--- config.mk ---
export PLATFORM = ihp-sg13g2
export DESIGN_NAME = timer_bank_flat
export DESIGN_NICKNAME = d
export VERILOG_FILES = /design/src/rtl/timer_bank_if.sv /design/src/rtl/timer_bank.sv /design/src/flat_wrapper.sv
export SDC_FILE = /design/constraint.sdc
export NUM_CORES = 1
export LEC_CHECK = 0
export BUFFER_PORTS_ARGS = -buffer_cell sg13g2_buf_2
export CAP_MARGIN = 20
export CORE_MARGIN = 25
export CORE_UTILIZATION = 50
export DETAILED_ROUTE_END_ITERATION = 6
export HOLD_SLACK_MARGIN = 0.1
export PLACE_DENSITY = 0.69
export SYNTH_ARGS = -nofsm -noshare
export SYNTH_HDL_FRONTEND = slang
export SYNTH_SLANG_ARGS = --single-unit
export TNS_END_PERCENT = 100
--- constraint.sdc ---
create_clock -name clk -period 2.7 [get_ports clk]
set_clock_uncertainty 0.1 [all_clocks]
set_input_delay 0.54 -clock clk [delete_from_list [all_inputs] [get_ports clk]]
set_output_delay 0.54 -clock clk [all_outputs]
set_load 0.01 [all_outputs]
--- src/rtl/timer_bank_if.sv ---
// Configuration write bus for timer_bank: one channel's duration, irq enable
// and mode are written per cfg_enable strobe.
interface timer_bank_if #(
   parameter int CHANNELS = 4,
   parameter int WIDTH    = 16
);
   localparam int CH_W = (CHANNELS > 1) ? $clog2(CHANNELS) : 1;

   logic             cfg_enable;
   logic [CH_W-1:0]  cfg_chan;
   logic [WIDTH-1:0] cfg_time_ms;
   logic             cfg_irq_en;
   logic             cfg_periodic;

   modport master (
      output cfg_enable, cfg_chan, cfg_time_ms, cfg_irq_en, cfg_periodic
   );

   modport slave (
      input cfg_enable, cfg_chan, cfg_time_ms, cfg_irq_en, cfg_periodic
   );
endinterface

--- src/rtl/timer_bank.sv ---
// timer_bank: CHANNELS independent millisecond down-counters sharing one
// free-running prescaler. Each channel has a sticky done flag and a sticky
// pending flag; pending bits are ORed into one interrupt line and the lowest
// pending index is reported on irq_chan.
// Optional feature macro: TIMER_BANK_PERIODIC_EN (auto-reload on expiry).
// Without it every channel is one-shot and cfg_periodic is ignored.
module timer_bank #(
   parameter int TICK_DIV = 27000,
   parameter int CHANNELS = 4,
   parameter int WIDTH    = 16,
   localparam int CH_W    = (CHANNELS > 1) ? $clog2(CHANNELS) : 1
) (
   input  logic                clk,
   input  logic                rst,
   timer_bank_if.slave         cfg,
   input  logic [CHANNELS-1:0] start,
   input  logic [CHANNELS-1:0] stop,
   input  logic [CHANNELS-1:0] clear_mask,
   output logic [CHANNELS-1:0] busy,
   output logic [CHANNELS-1:0] done,
   output logic [CHANNELS-1:0] pending,
   output logic                interrupt,
   output logic [CH_W-1:0]     irq_chan
);
   localparam int PW = $clog2(TICK_DIV);

   logic [PW-1:0]       presc_reg;
   logic                tick;
   logic [CHANNELS-1:0] busy_reg, done_reg, pending_reg;
   logic [CHANNELS-1:0] busy_next, done_next, pending_next, set_vec;
   logic                interrupt_reg;
   logic [CH_W-1:0]     irq_chan_reg, irq_chan_next;

`ifndef TIMER_BANK_PERIODIC_EN
   logic unused_periodic;
   assign unused_periodic = cfg.cfg_periodic;
`endif

   // Tick is the cycle whose edge wraps the prescaler back to 0.
   assign tick = (presc_reg == PW'(TICK_DIV - 1));

   // Free-running prescaler; start pulses never touch it.
   always_ff @(posedge clk) begin
      if (rst || tick) presc_reg <= '0;
      else             presc_reg <= presc_reg + 1'b1;
   end

   genvar gi;
   generate
      for (gi = 0; gi < CHANNELS; gi++) begin : g_ch
         logic [WIDTH-1:0] time_reg, count_reg, count_next, time_eff;
         logic             irq_en_reg, irq_eff, wr, reload;
         logic             ch_busy, ch_done, ch_set;

         // Writes aimed at an index outside the bank never match any channel.
         assign wr       = cfg.cfg_enable && (cfg.cfg_chan == CH_W'(gi));
         // A start in the same cycle as a cfg write uses the new values.
         assign time_eff = wr ? cfg.cfg_time_ms : time_reg;
         assign irq_eff  = wr ? cfg.cfg_irq_en  : irq_en_reg;

`ifdef TIMER_BANK_PERIODIC_EN
         logic periodic_reg;
         // Mode register, consulted only at expiry.
         always_ff @(posedge clk) begin
            if (rst)     periodic_reg <= 1'b0;
            else if (wr) periodic_reg <= cfg.cfg_periodic;
         end
         assign reload = periodic_reg;
`else
         assign reload = 1'b0;
`endif

         // Channel configuration registers; a write never disturbs count_reg.
         always_ff @(posedge clk) begin
            if (rst) begin
               time_reg   <= '0;
               irq_en_reg <= 1'b0;
            end else if (wr) begin
               time_reg   <= cfg.cfg_time_ms;
               irq_en_reg <= cfg.cfg_irq_en;
            end
         end

         // Event priority: start, then stop, then tick/expiry.
         always_comb begin
            count_next = count_reg;
            ch_busy    = busy_reg[gi];
            ch_done    = done_reg[gi];
            ch_set     = 1'b0;
            if (start[gi]) begin
               if (time_eff == '0) begin
                  count_next = '0;
                  ch_busy    = 1'b0;
                  ch_done    = 1'b1;
                  ch_set     = irq_eff;
               end else begin
                  count_next = time_eff;
                  ch_busy    = 1'b1;
                  ch_done    = 1'b0;
               end
            end else if (stop[gi]) begin
               ch_busy = 1'b0;
               ch_done = 1'b0;
            end else if (tick && busy_reg[gi]) begin
               if (count_reg <= WIDTH'(1)) begin
                  ch_done = 1'b1;
                  ch_set  = irq_en_reg;
                  if (reload) count_next = time_reg;
                  else        ch_busy    = 1'b0;
               end else begin
                  count_next = count_reg - WIDTH'(1);
               end
            end
         end

         // Remaining-ms counter.
         always_ff @(posedge clk) begin
            if (rst) count_reg <= '0;
            else     count_reg <= count_next;
         end

         assign busy_next[gi] = ch_busy;
         assign done_next[gi] = ch_done;
         assign set_vec[gi]   = ch_set;
      end
   endgenerate

   // Sticky pending (set beats clear) and lowest-index priority encode.
   always_comb begin
      pending_next  = (pending_reg & ~clear_mask) | set_vec;
      irq_chan_next = '0;
      for (int i = CHANNELS - 1; i >= 0; i--) begin
         if (pending_next[i]) irq_chan_next = CH_W'(i);
      end
   end

   // Status registers; interrupt/irq_chan are built from pending_next so they
   // change in the same cycle as pending.
   always_ff @(posedge clk) begin
      if (rst) begin
         busy_reg      <= '0;
         done_reg      <= '0;
         pending_reg   <= '0;
         interrupt_reg <= 1'b0;
         irq_chan_reg  <= '0;
      end else begin
         busy_reg      <= busy_next;
         done_reg      <= done_next;
         pending_reg   <= pending_next;
         interrupt_reg <= |pending_next;
         irq_chan_reg  <= irq_chan_next;
      end
   end

   assign busy      = busy_reg;
   assign done      = done_reg;
   assign pending   = pending_reg;
   assign interrupt = interrupt_reg;
   assign irq_chan  = irq_chan_reg;
endmodule

--- src/flat_wrapper.sv ---
// flat-port wrapper written by rule: the top's interface ports become plain ports
module timer_bank_flat 
#(
   parameter int TICK_DIV = 27000,
   parameter int CHANNELS = 4,
   parameter int WIDTH    = 16,
   localparam int CH_W    = (CHANNELS > 1) ? $clog2(CHANNELS) : 1
)
  (clk, rst, start, stop, clear_mask, busy, done, pending, interrupt, irq_chan, cfg_cfg_enable, cfg_cfg_chan, cfg_cfg_time_ms, cfg_cfg_irq_en, cfg_cfg_periodic);
  timer_bank_if #(.CHANNELS(CHANNELS), .WIDTH(WIDTH)) cfg_i ();
  input  logic clk;
  input  logic rst;
  input  logic [CHANNELS-1:0] start;
  input  logic [CHANNELS-1:0] stop;
  input  logic [CHANNELS-1:0] clear_mask;
  output logic [CHANNELS-1:0] busy;
  output logic [CHANNELS-1:0] done;
  output logic [CHANNELS-1:0] pending;
  output logic interrupt;
  output logic [CH_W-1:0] irq_chan;
  input wire logic [$bits(cfg_i.cfg_enable)-1:0] cfg_cfg_enable;
  input wire logic [$bits(cfg_i.cfg_chan)-1:0] cfg_cfg_chan;
  input wire logic [$bits(cfg_i.cfg_time_ms)-1:0] cfg_cfg_time_ms;
  input wire logic [$bits(cfg_i.cfg_irq_en)-1:0] cfg_cfg_irq_en;
  input wire logic [$bits(cfg_i.cfg_periodic)-1:0] cfg_cfg_periodic;
  assign cfg_i.cfg_enable = cfg_cfg_enable;
  assign cfg_i.cfg_chan = cfg_cfg_chan;
  assign cfg_i.cfg_time_ms = cfg_cfg_time_ms;
  assign cfg_i.cfg_irq_en = cfg_cfg_irq_en;
  assign cfg_i.cfg_periodic = cfg_cfg_periodic;
  timer_bank #(.TICK_DIV(TICK_DIV), .CHANNELS(CHANNELS), .WIDTH(WIDTH)) u_core (.clk(clk), .rst(rst), .cfg(cfg_i), .start(start), .stop(stop), .clear_mask(clear_mask), .busy(busy), .done(done), .pending(pending), .interrupt(interrupt), .irq_chan(irq_chan));
endmodule
After elaboration in Yosys (flattened, before gate mapping)
Cells that the tools add are included.
Widths: inputs -> output; s select.
{"block": "totals", "regBits": 162, "out_inout_bits": 15}
{"block": "op_classes", "addsub": 5, "magnitude_cmp": 4, "eq_ne": 12, "n_mux": 91, "n_bitwise": 3, "reduce_logical": 37}
{"operator": "$mux 16", "n": 24}
{"operator": "$mux 1", "n": 65}
{"operator": "$le 16x1->1 const B", "n": 4}
{"operator": "$logic_not 16->1", "n": 4}
{"operator": "$sub 16x1->16 const B", "n": 4}
{"operator": "$reduce_bool 3->1", "n": 8}
{"operator": "$ne 2x2->1 const B", "n": 8}
{"operator": "$add 15x1->15 const B", "n": 1}
{"operator": "$eq 15x15->1 const B", "n": 1}
{"operator": "$reduce_and 3->1", "n": 4}
{"operator": "$logic_and 1x1->1", "n": 8}
{"operator": "$reduce_and 2->1", "n": 4}
{"operator": "$reduce_bool 2->1", "n": 4}
{"operator": "$and 4x4->4", "n": 1}
{"operator": "$eq 2x2->1 const B", "n": 2}
{"operator": "$mux 2", "n": 2}
{"operator": "$not 4->4", "n": 1}
{"operator": "$or 4x4->4", "n": 1}
{"operator": "$reduce_or 4->1", "n": 1}
{"operator": "$reduce_or 3->1", "n": 1}
{"operator": "$eq 2x1->1 const B", "n": 1}
{"operator": "$logic_not 2->1", "n": 1}
{"operator": "$reduce_or 2->1", "n": 1}
{"operator": "$logic_or 1x1->1", "n": 1}

Longest topological paths before layout
Gate-level depths: netlist (run 1).
{"block": "depth", "depth_word": 10, "mapped_depth": 11, "mapped_depth_nobuf": 6}

Worst setup path after synthesis (run 1)
OpenSTA, ideal clock, no wires.
{"block": "synth_path", "kind": "input -> register", "startpoint": "input cfg_cfg_chan[1]", "endpoint": "register u_core.g_ch[1].count_reg[13]", "arrival_time_ns": 1.422, "t_required_ns": 2.475, "setup_slack_ns": 1.053, "path_stages": 7, "n_path_buf": 3, "cell_sequence": "buf_2 -> nand3b_1 -> buf_1 -> buf_1 -> mux2_1 -> a22oi_1 -> nand3_1"}
{"block": "synth_between", "elab_chain_cells": 6}
{"item": "start: declaration", "line": "flat_wrapper.sv:22", "text": "input wire logic [$bits(cfg_i.cfg_chan)-1:0] cfg_cfg_chan;"}
{"item": "$eq 2x1->1 (*)", "line": "timer_bank.sv:56", "text": "assign wr = cfg.cfg_enable && (cfg.cfg_chan == CH_W'(gi));"}
{"item": "$logic_and 1x1->1 (*)", "line": "timer_bank.sv:56"}
{"item": "$mux 16 (*)"}
{"item": "$logic_not 16->1", "line": "timer_bank.sv:91", "text": "if (time_eff == '0) begin"}
{"item": "$mux 16 (*)", "line": "timer_bank.sv:91"}
{"item": "$mux 16 (*)", "line": "timer_bank.sv:90", "text": "if (start[gi]) begin"}
{"item": "end signal: assignment", "line": "timer_bank.sv:119", "text": "else count_reg <= count_next;"}
{"item": "end: declaration", "line": "timer_bank.sv:51", "text": "logic [WIDTH-1:0] time_reg, count_reg, count_next, time_eff;"}
Mark *: on every way between the ends. The rest lies on a longest branch, timed or not.
A chain may end at the register's enable or synchronous reset.

Worst setup path after layout (run 1)
{"block": "layout_path", "startpoint": "register u_core.presc_reg[0]", "endpoint": "register u_core.g_ch[2].count_reg[8]"}
{"block": "layout_between", "elab_chain_cells": 4}
{"item": "start: declaration", "line": "timer_bank.sv:27", "text": "logic [PW-1:0] presc_reg;"}
{"item": "start signal: assignment", "line": "timer_bank.sv:45", "text": "else presc_reg <= presc_reg + 1'b1;"}
{"item": "$eq 15x15->1", "line": "timer_bank.sv:40", "text": "assign tick = (presc_reg == PW'(TICK_DIV - 1));"}
{"item": "$logic_and 1x1->1", "line": "timer_bank.sv:104", "text": "end else if (tick && busy_reg[gi]) begin"}
{"item": "$reduce_bool 2->1 (no source line)"}
{"item": "$reduce_and 3->1 (no source line)"}
{"item": "end signal: assignment", "line": "timer_bank.sv:119"}
{"item": "end: declaration", "line": "timer_bank.sv:51"}
Every way passes these cells.

==> results of run 1 <==
==> area by class of cell <==
cell class | count | area (sq um)
fillers | 1666 | 12600
flip-flops and latches | 162 | 7940
multi-input cells | 727 | 7590
clock buffers | 49 | 1500
tie cells | 162 | 1180
repair buffers | 123 | 983
inverters | 23 | 125
clock inverters | 2 | 10.9
==> Yosys cell counts, drive strengths merged, types with 9 or more instances <==
cell and number:
xor2 9, dfrbpq 162, xnor2 39, nand2 78
inv 23, o21ai 23, or2 24, buf 67
a21oi 109, nor3 34, and3 9, and2 64
a21o 34, nand3b 11, nand3 36, nand2b 13
mux2 27, nand4 20, nor4 65, or4 18
or3 10, nor2 81
==> worst paths after layout <==
| kind | end | cells past startpoint |
|---|---|---|
| max | u_core.g_ch[2].count_reg[8] | 8 |
| min | u_core.g_ch[2].time_reg[15] | 2 |
| max reg2reg | u_core.g_ch[2].count_reg[8] | 8 |
| min reg2reg | u_core.g_ch[2].time_reg[15] | 2 |
==> per-layer routing <==
metal	vias up	wire, um
Metal3	136	14400
Metal5	-	8
Metal1	3954	-
Metal4	2	722
Metal2	3327	16900
==> cells by family (layout without fill, tap and decap cells) <==
family	count (synthesis)	after routing	synth area share
mux	27	27	0.0301
flops	162	162	0.488
other cells	1	162	0.000446
buf+inv	90	197	0.0449
compound gates	178	178	0.110
xor+xnor	48	48	0.0429
simple gates	474	474	0.284
==> worst reg2reg max path, delay by kind of cell, from the launching register on <==
| family | cells | stage delay [ps] |
|---|---|---|
| buffers and inverters | 2 | 340 |
| AOI/OAI and AO/OA | 1 | 140 |
| and+or+nand+nor | 5 | 1300 |
| DFF | 1 | 230 |
==> power by group through the flow <==
stage          Sequential [mW]  Clock [mW]  Combinational [mW]
3_3_place_gp              3.43           0               0.417
3_5_place_dp              3.43           0               0.421
2_1_floorplan             3.42           0               0.303
6_report                  3.41        2.56               0.431
4_1_cts                   3.41        2.58               0.425
5_1_grt                   3.41        2.70               0.479
==> metrics by stage <==
step,cell area (sq um),total power [mW],cells
floorplan,17400,3.73,1141
global route,19300,6.59,1248
finish,19300,6.40,1248
CTS,19300,6.41,1248
global placement,17800,3.85,1197
detailed placement,17800,3.86,1197
==> flow_summary_export.csv, run 1 <==
group,metric,value,unit
run_status,status,"finished with violations",
run_status,failed_checks,"max-fanout violations",
synth,netlist_area,16300,sq um
setup_path,cp_top_family,"simple AND/OR/NAND/NOR gates",
global_routing,grt_max_degree,17,
pwr,p_per_area,331,nW/um^2
drt,avgRoutedWirePerCell,25.7,um
run,maxCapViolations,0,
drt,viasPerCell,5.94,
timing,finalCriticalPeriod,2240,ps
setup_path,required,2830,ps
clock_tree,htree_levels,5,
drt,detail-route-antenna-nets,0,
synth,synth_cells,980,
setup_path,criticalPathCategory,"reg -> reg",
setup_path,start_kind,"flip-flop",
timing,final.setup.worst_slack,460,ps
setup_path,critPathBufInv,2,
layout,n_antenna_cell,0,
global_routing,grt_util_metal3,0.132,
pwr,p_int,5.28,mW
worst_hold_path,hold_start,"u_core.g_ch[2].time_reg[15]",
global_routing,grt_pass1_wl,49900,um
setup_path,crit_fanout,8,
layout,final_cell_mix,"dfrbpq_1 (162), tiehi (162), a21oi_1 (109), nor2_1 (81), nand2_1 (77)",
timing,rsz0062_at_grt,"no",
timing,setup_viol,0,
timing,drv_fanout,1,
timing,worst_pin_slew,570,ps
timing,final-hold-violation-count,0,
placed_design,place.gp.congestion,0.470,
die,start_util,0.510,
global_routing,grt_pass1_vias,7631,
die,io_pins,50,
global_routing,metal4_usage,0,
clock_tree,ctsHoldBuffers,0,
layout,final_layout_size_suffix_gt1_frac,0.0978,
setup_path,reg2reg_from,"u_core.presc_reg[0]",
clock_tree,cts_setup_buffers,0,
global_routing,antenna_found_initial,0,
clock_tree,cts_root_buf,"buf_8",
layout,synthToLayoutAreaGrowth,18.8,%
drt,drtPass1Iterations,4,
placed_design,dp_hpwl,24400,um
clock_tree,cts_buffers,49,
layout,nNetsFinal,1283,
timing,timing.final.crit_share,0.830,
synth,ys_types,33,
setup_path,startpoint,"u_core.presc_reg[0]",
drt,drcViolationCount,0,
global_routing,metal2_usage,0.203,
setup_path,max_stage_delay,530,ps
clock_tree,cts_tree,"built",
global_routing,grt-busiest-layer,"Metal2",
die,die_h,230,um
synth,ys_ff_latch,162,
drt,dr_total_vias,7419,
placed_design,pre_cts_slack,499,ps
clock_tree,cts_buffer_depth,3,
pwr,seq_power_share,0.533,
synth,seq_area_frac_synth,0.488,
worst_hold_path,hp-class,"reg -> reg",
synth,synth_ff_type,"dfrbpq_1",
pwr,comb_power_share,0.067,
synth,yosysWarnings,1,
placed_design,io_buffers,48,
timing,max_slew_margin,0.772,
die,fp.coreArea,31900,sq um
synth,syn_avg_cell_area,16.6,sq um
die,dieArea,53000,sq um
clock_tree,clkTransAtPathRegs,30,ps
timing,tns,0,ps
setup_path,crit_slowest_cell,"nor4_2",
setup_path,worstSetupEndpointType,"flip-flop",
drt,drt-total-wl,32000,um
synth,synth.area.top_cells,"dfrbpq_1 (49%), a21oi_1 (6.1%), nor2_1 (3.6%)",
clock_tree,cts_resized,0,
setup_path,regToRegSetupSlack,460,ps
synth,synth_top_area_frac,0.488,
setup_path,cp.arrival,2370,ps
layout,final_util,0.606,
timing,clock.fmax,446,MHz
pwr,p_sw_frac,0.174,
clock_tree,cts.sinks,162,
pwr,peakVddDrop,6.24,mV
global_routing,grt_use_total,0.0820,
synth,yosys.area.top_type,"dfrbpq_1",
pwr,p_leak,889,nW
timing,holdWs,223,ps
pwr,p_switching,1.11,mW
clock_tree,worstSkewPairLatency,370,ps
timing,slew_viol_final,0,
die,tapCellCount,0,
pwr,power_frac_clock,0.400,
global_routing,grt-ovfl-total,0,
drt,drt_iter0_markers,452,
die,die_width,230,um
setup_path,worstPathCellList,"nand3_1 -> nor4_2 -> nand3_1 -> buf_1 -> buf_1 -> nor4_1 -> nor2_1 -> a221oi_1",
die,rows,47,
Power figures use the tool's default switching activity.
==> run 2, diff against run 1 <==
ABC_AREA = 1   (was default)
PLACE_DENSITY = 0.72   (was 0.69)
clock period = 2 ns   (was 2.7 ns; I/O delays follow)
==> flow_summary_export.csv, run 2 <==
group,metric,value,unit
pwr,p_leak,869,nW
synth,yosys.area.top_type,"dfrbpq_1",
layout,nNetsFinal,1538,
layout,fillCellCount,1742,
die,tapCellCount,0,
pwr,p_int,7.23,mW
setup_path,reg2reg_from,"u_core.presc_reg[11]",
drt,avgRoutedWirePerCell,20.8,um
die,fp.coreArea,32200,sq um
synth,seq_area_frac_synth,0.479,
placed_design,dp_hpwl,24300,um
timing,final-hold-violation-count,0,
run_status,status,"finished with violations",
synth,synth_top_area_frac,0.479,
drt,dr_wl_metal4,988,um
global_routing,grt_max_degree,17,
setup_path,cp.arrival,1890,ps
timing,slew_viol_final,0,
timing,timing.final.crit_share,0.874,
worst_hold_path,hp-class,"in -> reg",
clock_tree,cts_root_buf,"buf_8",
setup_path,criticalPathCategory,"reg -> reg",
worst_hold_path,holdPathStages,3,
pwr,peakVddDrop,8.51,mV
setup_path,r2r_cells,11,
setup_path,regToRegSetupSlack,250,ps
pwr,power_frac_clock,0.389,
clock_tree,htree_levels,5,
drt,drtPass1Iterations,5,
synth,netlist_area,16600,sq um
pwr,p_sw_frac,0.185,
clock_tree,cts_resized,0,
timing,clock.fmax,572,MHz
synth,synth_ff_type,"dfrbpq_1",
timing,worst_pin_slew,295,ps
global_routing,grt_pass1_wl,49700,um
synth,syn_avg_cell_area,13.9,sq um
layout,synthToLayoutAreaGrowth,20.1,%
clock_tree,ctsHoldBuffers,0,
layout,seq_area,7940,sq um
synth,synth.area.top_cells,"dfrbpq_1 (48%), nand2_1 (11%), nor2_1 (8.5%)",
timing,tns,0,ps
setup_path,required,2150,ps
die,die_width,232,um
layout,layout.cells.non_filler,1503,
drt,drcViolationCount,0,
synth,yosys-top-cells-count,"nand2_1 (241), nor2_1 (194), dfrbpq_1 (162)",
clock_tree,cts.sinks,162,
timing,final.setup.worst_slack,251,ps
die,start_util,0.514,
timing,setup_viol,0,
layout,final_cell_mix,"nand2_1 (241), nor2_1 (194), dfrbpq_1 (162), tiehi (162), a21oi_1 (116)",
clock_tree,cts_buffer_depth,3,
die,io_pins,50,
layout,multi_input_area,7450,sq um
die,rows,47,
timing,max_slew_margin,0.882,
die,dieArea,53900,sq um
drt,drt-total-wl,31300,um
synth,ys_ff_latch,162,
synth,yosysWarnings,1,
placed_design,place.gp.congestion,0.491,
synth,synth_cells,1194,
global_routing,grt-ovfl-total,0,
die,die_h,232,um
drt,viasPerCell,5.42,
drt,wl_metal3,13600,um
worst_hold_path,hold_start,"start[3]",
synth,ys_types,35,
setup_path,r2r_end,"u_core.g_ch[1].count_reg[11]",
pwr,seq_power_share,0.523,
placed_design,dp.cells,1450,
drt,dr_total_vias,8151,
pwr,p_per_area,446,nW/um^2
clock_tree,cts_buffers,49,
layout,layout_commonest_cell,"nand2_1",
drt,drt_iter0_markers,443,
layout,final_layout_size_suffix_gt1_frac,0.118,
drt,detail-route-antenna-nets,0,
setup_path,crit_fanout,8,
timing,finalCriticalPeriod,1750,ps
placed_design,pre_cts_slack,42.2,ps
timing,rsz0062_at_grt,"no",
pwr,p_switching,1.64,mW
clock_tree,worstSkewPairLatency,370,ps
global_routing,grt_use_total,0.0777,
layout,n_antenna_cell,0,
clock_tree,clkTransAtPathRegs,30,ps
synth,yosys.cell_count.top_type,"nand2_1",
worst_hold_path,hold_end,"u_core.g_ch[3].count_reg[15]",
setup_path,start_kind,"flip-flop",
run_status,failed_checks,"max-fanout violations",
setup_path,worstSetupEndpointType,"flip-flop",
timing,drv_fanout,1,
placed_design,io_buffers,48,
pwr,comb_power_share,0.088,
clock_tree,cts_tree,"built",
run,maxCapViolations,0,
global_routing,antenna_found_initial,0,
global_routing,grt_pass1_vias,8088,
drt,wirelength_metal2,16700,um
[run 2: cell types whose count changed after synthesis, moves of 26 or more]
cell / change
nor2_1: +113
and2_1: -60
o21ai_1: +67
xnor2_1: -26
nand2b_1: +29
a21o_1: -30
mux2_1: -27
inv_1: +68
nor4_1: -41
nand2_1: +164
[run 2: stage by stage]
step	hold slack, ps	power (mW)	utilization	instance area (sq um)
global route	116	9.17	0.618	19900
detailed placement	172	5.44	0.570	18400
global placement	168	5.42	0.570	18400
floorplan	158	5.24	-	17800
finish	126	8.87	0.618	19900
CTS	117	8.90	0.617	19900
[run 2: layout make-up]
cell class                 instances  area share
clock buffer                      49      0.0755
clock inverter                     2    0.000547
inverter                          99      0.0280
multi-input combinational        874       0.374
sequential                       162       0.399
tie                              162      0.0590
timing repair buffer             155      0.0644
[run 2: power groups by stage]
| stage | combinational (mW) | clock, mW | sequential (mW) |
|---|---|---|---|
| after global placement | 0.752 | 0 | 4.67 |
| after CTS | 0.774 | 3.48 | 4.64 |
| after global routing | 0.884 | 3.63 | 4.65 |
| after floorplan | 0.580 | 0 | 4.66 |
| final | 0.782 | 3.45 | 4.64 |
| after detailed placement | 0.767 | 0 | 4.67 |
[run 2: cell families (layout without fill, tap and decap cells)]
kind of cell,count (synthesis),count (layout),share of synthesized area
other cells,1,162,0.000438
buf+inv,157,305,0.0720
simple gates,636,636,0.311
compound gates,224,224,0.125
xor+xnor,14,14,0.0123
flops,162,162,0.479
[run 2: layer usage]
metal / track usage / share of wire
Metal3: 0.121 / 0.43
Metal2: 0.197 / 0.53
Metal4: 0.00192 / 0.032
Metal5: 0 / 0.00013
[run 2: what timing repair did]
action                                  4_1_cts  5_1_grt
endpoints found under the setup margin        0        8
setup buffers                                 0        2
endpoints found under the hold margin         0        0
[run 2: worst max path at each step]
stage,to,startpoint
after floorplan,u_core.irq_chan[0],cfg_cfg_chan[1]
after global placement,u_core.interrupt,cfg_cfg_enable
after detailed placement,u_core.interrupt,cfg_cfg_enable
after CTS,u_core.g_ch[3].count_reg[0],u_core.presc_reg[0]
after global routing,u_core.g_ch[3].count_reg[0],u_core.presc_reg[0]
final,u_core.g_ch[1].count_reg[11],u_core.presc_reg[11]
[run 2: critical path, stage by stage, from the launching register on]
cell and delay [ps]:
dfrbpq_1 200, nand2_1 70, nor3_1 140, nand3_1 140, nor2_2 180, nand2_1 110
nand2b_2 190, inv_2 70, nor2_1 100, inv_2 130, nand3_1 100, a21oi_1 80
==> run 3, diff against run 2 <==
CTS_BUF_LIST = sg13g2_buf_8   (was default)
PLACE_DENSITY = 0.69   (was 0.72)
clock period = 1.68 ns   (was 2 ns; I/O delays follow)
==> flow_summary_export.csv, run 3 (synthesis results as in run 2) <==
group,metric,value,unit
drt,detail-route-antenna-nets,0,
setup_path,criticalPathCategory,"reg -> reg",
setup_path,reg2reg_from,"u_core.g_ch[3].count_reg[0]",
die,start_util,0.514,
die,fp.coreArea,32200,sq um
drt,viasPerCell,5.24,
clock_tree,cts_buffer_depth,3,
timing,setup_viol,0,
global_routing,grt_use_total,0.0785,
layout,layout.cells.non_filler,1600,
timing,final-hold-violation-count,0,
pwr,power,9.85,mW
timing,finalCriticalPeriod,1600,ps
drt,avgRoutedWirePerCell,20.1,um
setup_path,start_kind,"flip-flop",
timing,timing.final.crit_share,0.950,
setup_path,startpoint,"u_core.g_ch[3].count_reg[0]",
drt,drcViolationCount,0,
run_status,failed_checks,"max-fanout violations",
clock_tree,cts_tree,"built",
die,die_h,232,um
drt,dr_wl_metal4,902,um
drt,drt-total-wl,32100,um
layout,layout_commonest_cell,"nand2_1",
pwr,p_leak,819,nW
setup_path,r2r_cells,12,
global_routing,antenna_found_initial,0,
placed_design,dp_hpwl,25000,um
drt,wirelength_metal2,17500,um
setup_path,cp.arrival,1680,ps
timing,drv_fanout,1,
global_routing,grt_max_degree,17,
layout,final_cell_mix,"nand2_1 (236), nor2_1 (191), buf_1 (174), dfrbpq_1 (162), tiehi (162)",
timing,clock.fmax,627,MHz
timing,slew_viol_final,0,
timing,max_slew_margin,0.919,
placed_design,place.gp.congestion,0.510,
clock_tree,cts.sinks,162,
layout,n_antenna_cell,0,
die,tapCellCount,0,
clock_tree,clkTransAtPathRegs,30,ps
placed_design,io_buffers,48,
placed_design,dp.cells,1532,
pwr,p_per_area,480,nW/um^2
global_routing,grt_pass1_vias,8326,
pwr,peakVddDrop,6.24,mV
layout,fillCellCount,1788,
layout,seq_area,7940,sq um
setup_path,required,1770,ps
layout,final_layout_size_suffix_gt1_frac,0.128,
drt,drtPass1Iterations,4,
run_status,status,"finished with violations",
die,die_width,232,um
drt,drt_iter0_markers,365,
timing,worst_pin_slew,203,ps
run,maxCapViolations,0,
worst_hold_path,hp-class,"in -> reg",
clock_tree,cts_root_buf,"buf_8",
setup_path,regToRegSetupSlack,80,ps
setup_path,r2r_end,"u_core.g_ch[3].count_reg[14]",
clock_tree,ctsHoldBuffers,0,
clock_tree,cts_buffers,49,
worst_hold_path,holdPathStages,3,
die,io_pins,50,
layout,nNetsFinal,1635,
die,dieArea,53900,sq um
drt,dr_total_vias,8377,
setup_path,worstSetupEndpoint,"u_core.g_ch[3].count_reg[14]",
setup_path,crit_fanout,4,
global_routing,grt-ovfl-total,0,
layout,synthToLayoutAreaGrowth,23.7,%
drt,wl_metal3,13700,um
die,rows,47,
setup_path,worstSetupEndpointType,"flip-flop",
clock_tree,worstSkewPairLatency,310,ps
global_routing,grt_pass1_wl,50400,um
layout,multi_input_area,7500,sq um
clock_tree,htree_levels,5,
run 3: metrics by stage:
stage,hold WS (ps),util,worst slack (ps),setup TNS [ps],instance area [sq um]
2_1_floorplan,158,-,83.5,0,17800
3_3_place_gp,172,0.593,-120,-465,19100
3_5_place_dp,174,0.593,-141,-698,19100
4_1_cts,143,0.629,45.5,0,20300
5_1_grt,154,0.636,-38.3,-120,20500
6_report,161,0.636,84.2,0,20500
run 3: worst max-delay path, stage by stage (launching register included):
cell and delay, ps:
dfrbpq_1 220, nor2_2 120, nand2_2 110, nor2_2 100, nand3_1 110, buf_1 130, nor2_1 90, nand3b_1 120
buf_4 110, o21ai_1 90, nand3_1 90, nand2_1 50, a21oi_1 50
run 3: worst min-delay path by stage:
stage	endpoint	slack (ps)	start
6_report	u_core.done[1]	160	start[1]
5_1_grt	u_core.done[3]	150	stop[3]
4_1_cts	u_core.done[0]	140	stop[0]
3_5_place_dp	u_core.presc_reg[0]	170	u_core.presc_reg[0]
3_3_place_gp	u_core.presc_reg[0]	170	u_core.presc_reg[0]
2_1_floorplan	u_core.presc_reg[0]	160	u_core.presc_reg[0]
run 3: area by class of cell:
class	count	share of cell area
sequential	162	0.387
timing repair buffer	252	0.106
clock inverter	2	0.000531
inverter	99	0.0273
clock buffer	49	0.0563
multi-input combinational	874	0.366
tie	162	0.0573
run 3: repair_timing:
item / in CTS / in global routing
setup endpoints to repair: 0 / 59
setup buffers: 0 / 17
resized for setup: 0 / 16
run 3: routing by layer:
metal   GRT usage  part of all wire  up-vias
Metal5          0           0.00034        -
Metal4    0.00209             0.028        2
Metal3      0.121              0.43      140
Metal1          -                 -     4608
Metal2      0.199              0.55     3627
run 3: power breakdown:
part           total, mW  switching (mW)  internal [mW]
Combinational       1.02           0.623          0.392
Clock               3.31            1.17           2.14
Sequential          5.52          0.0702           5.45
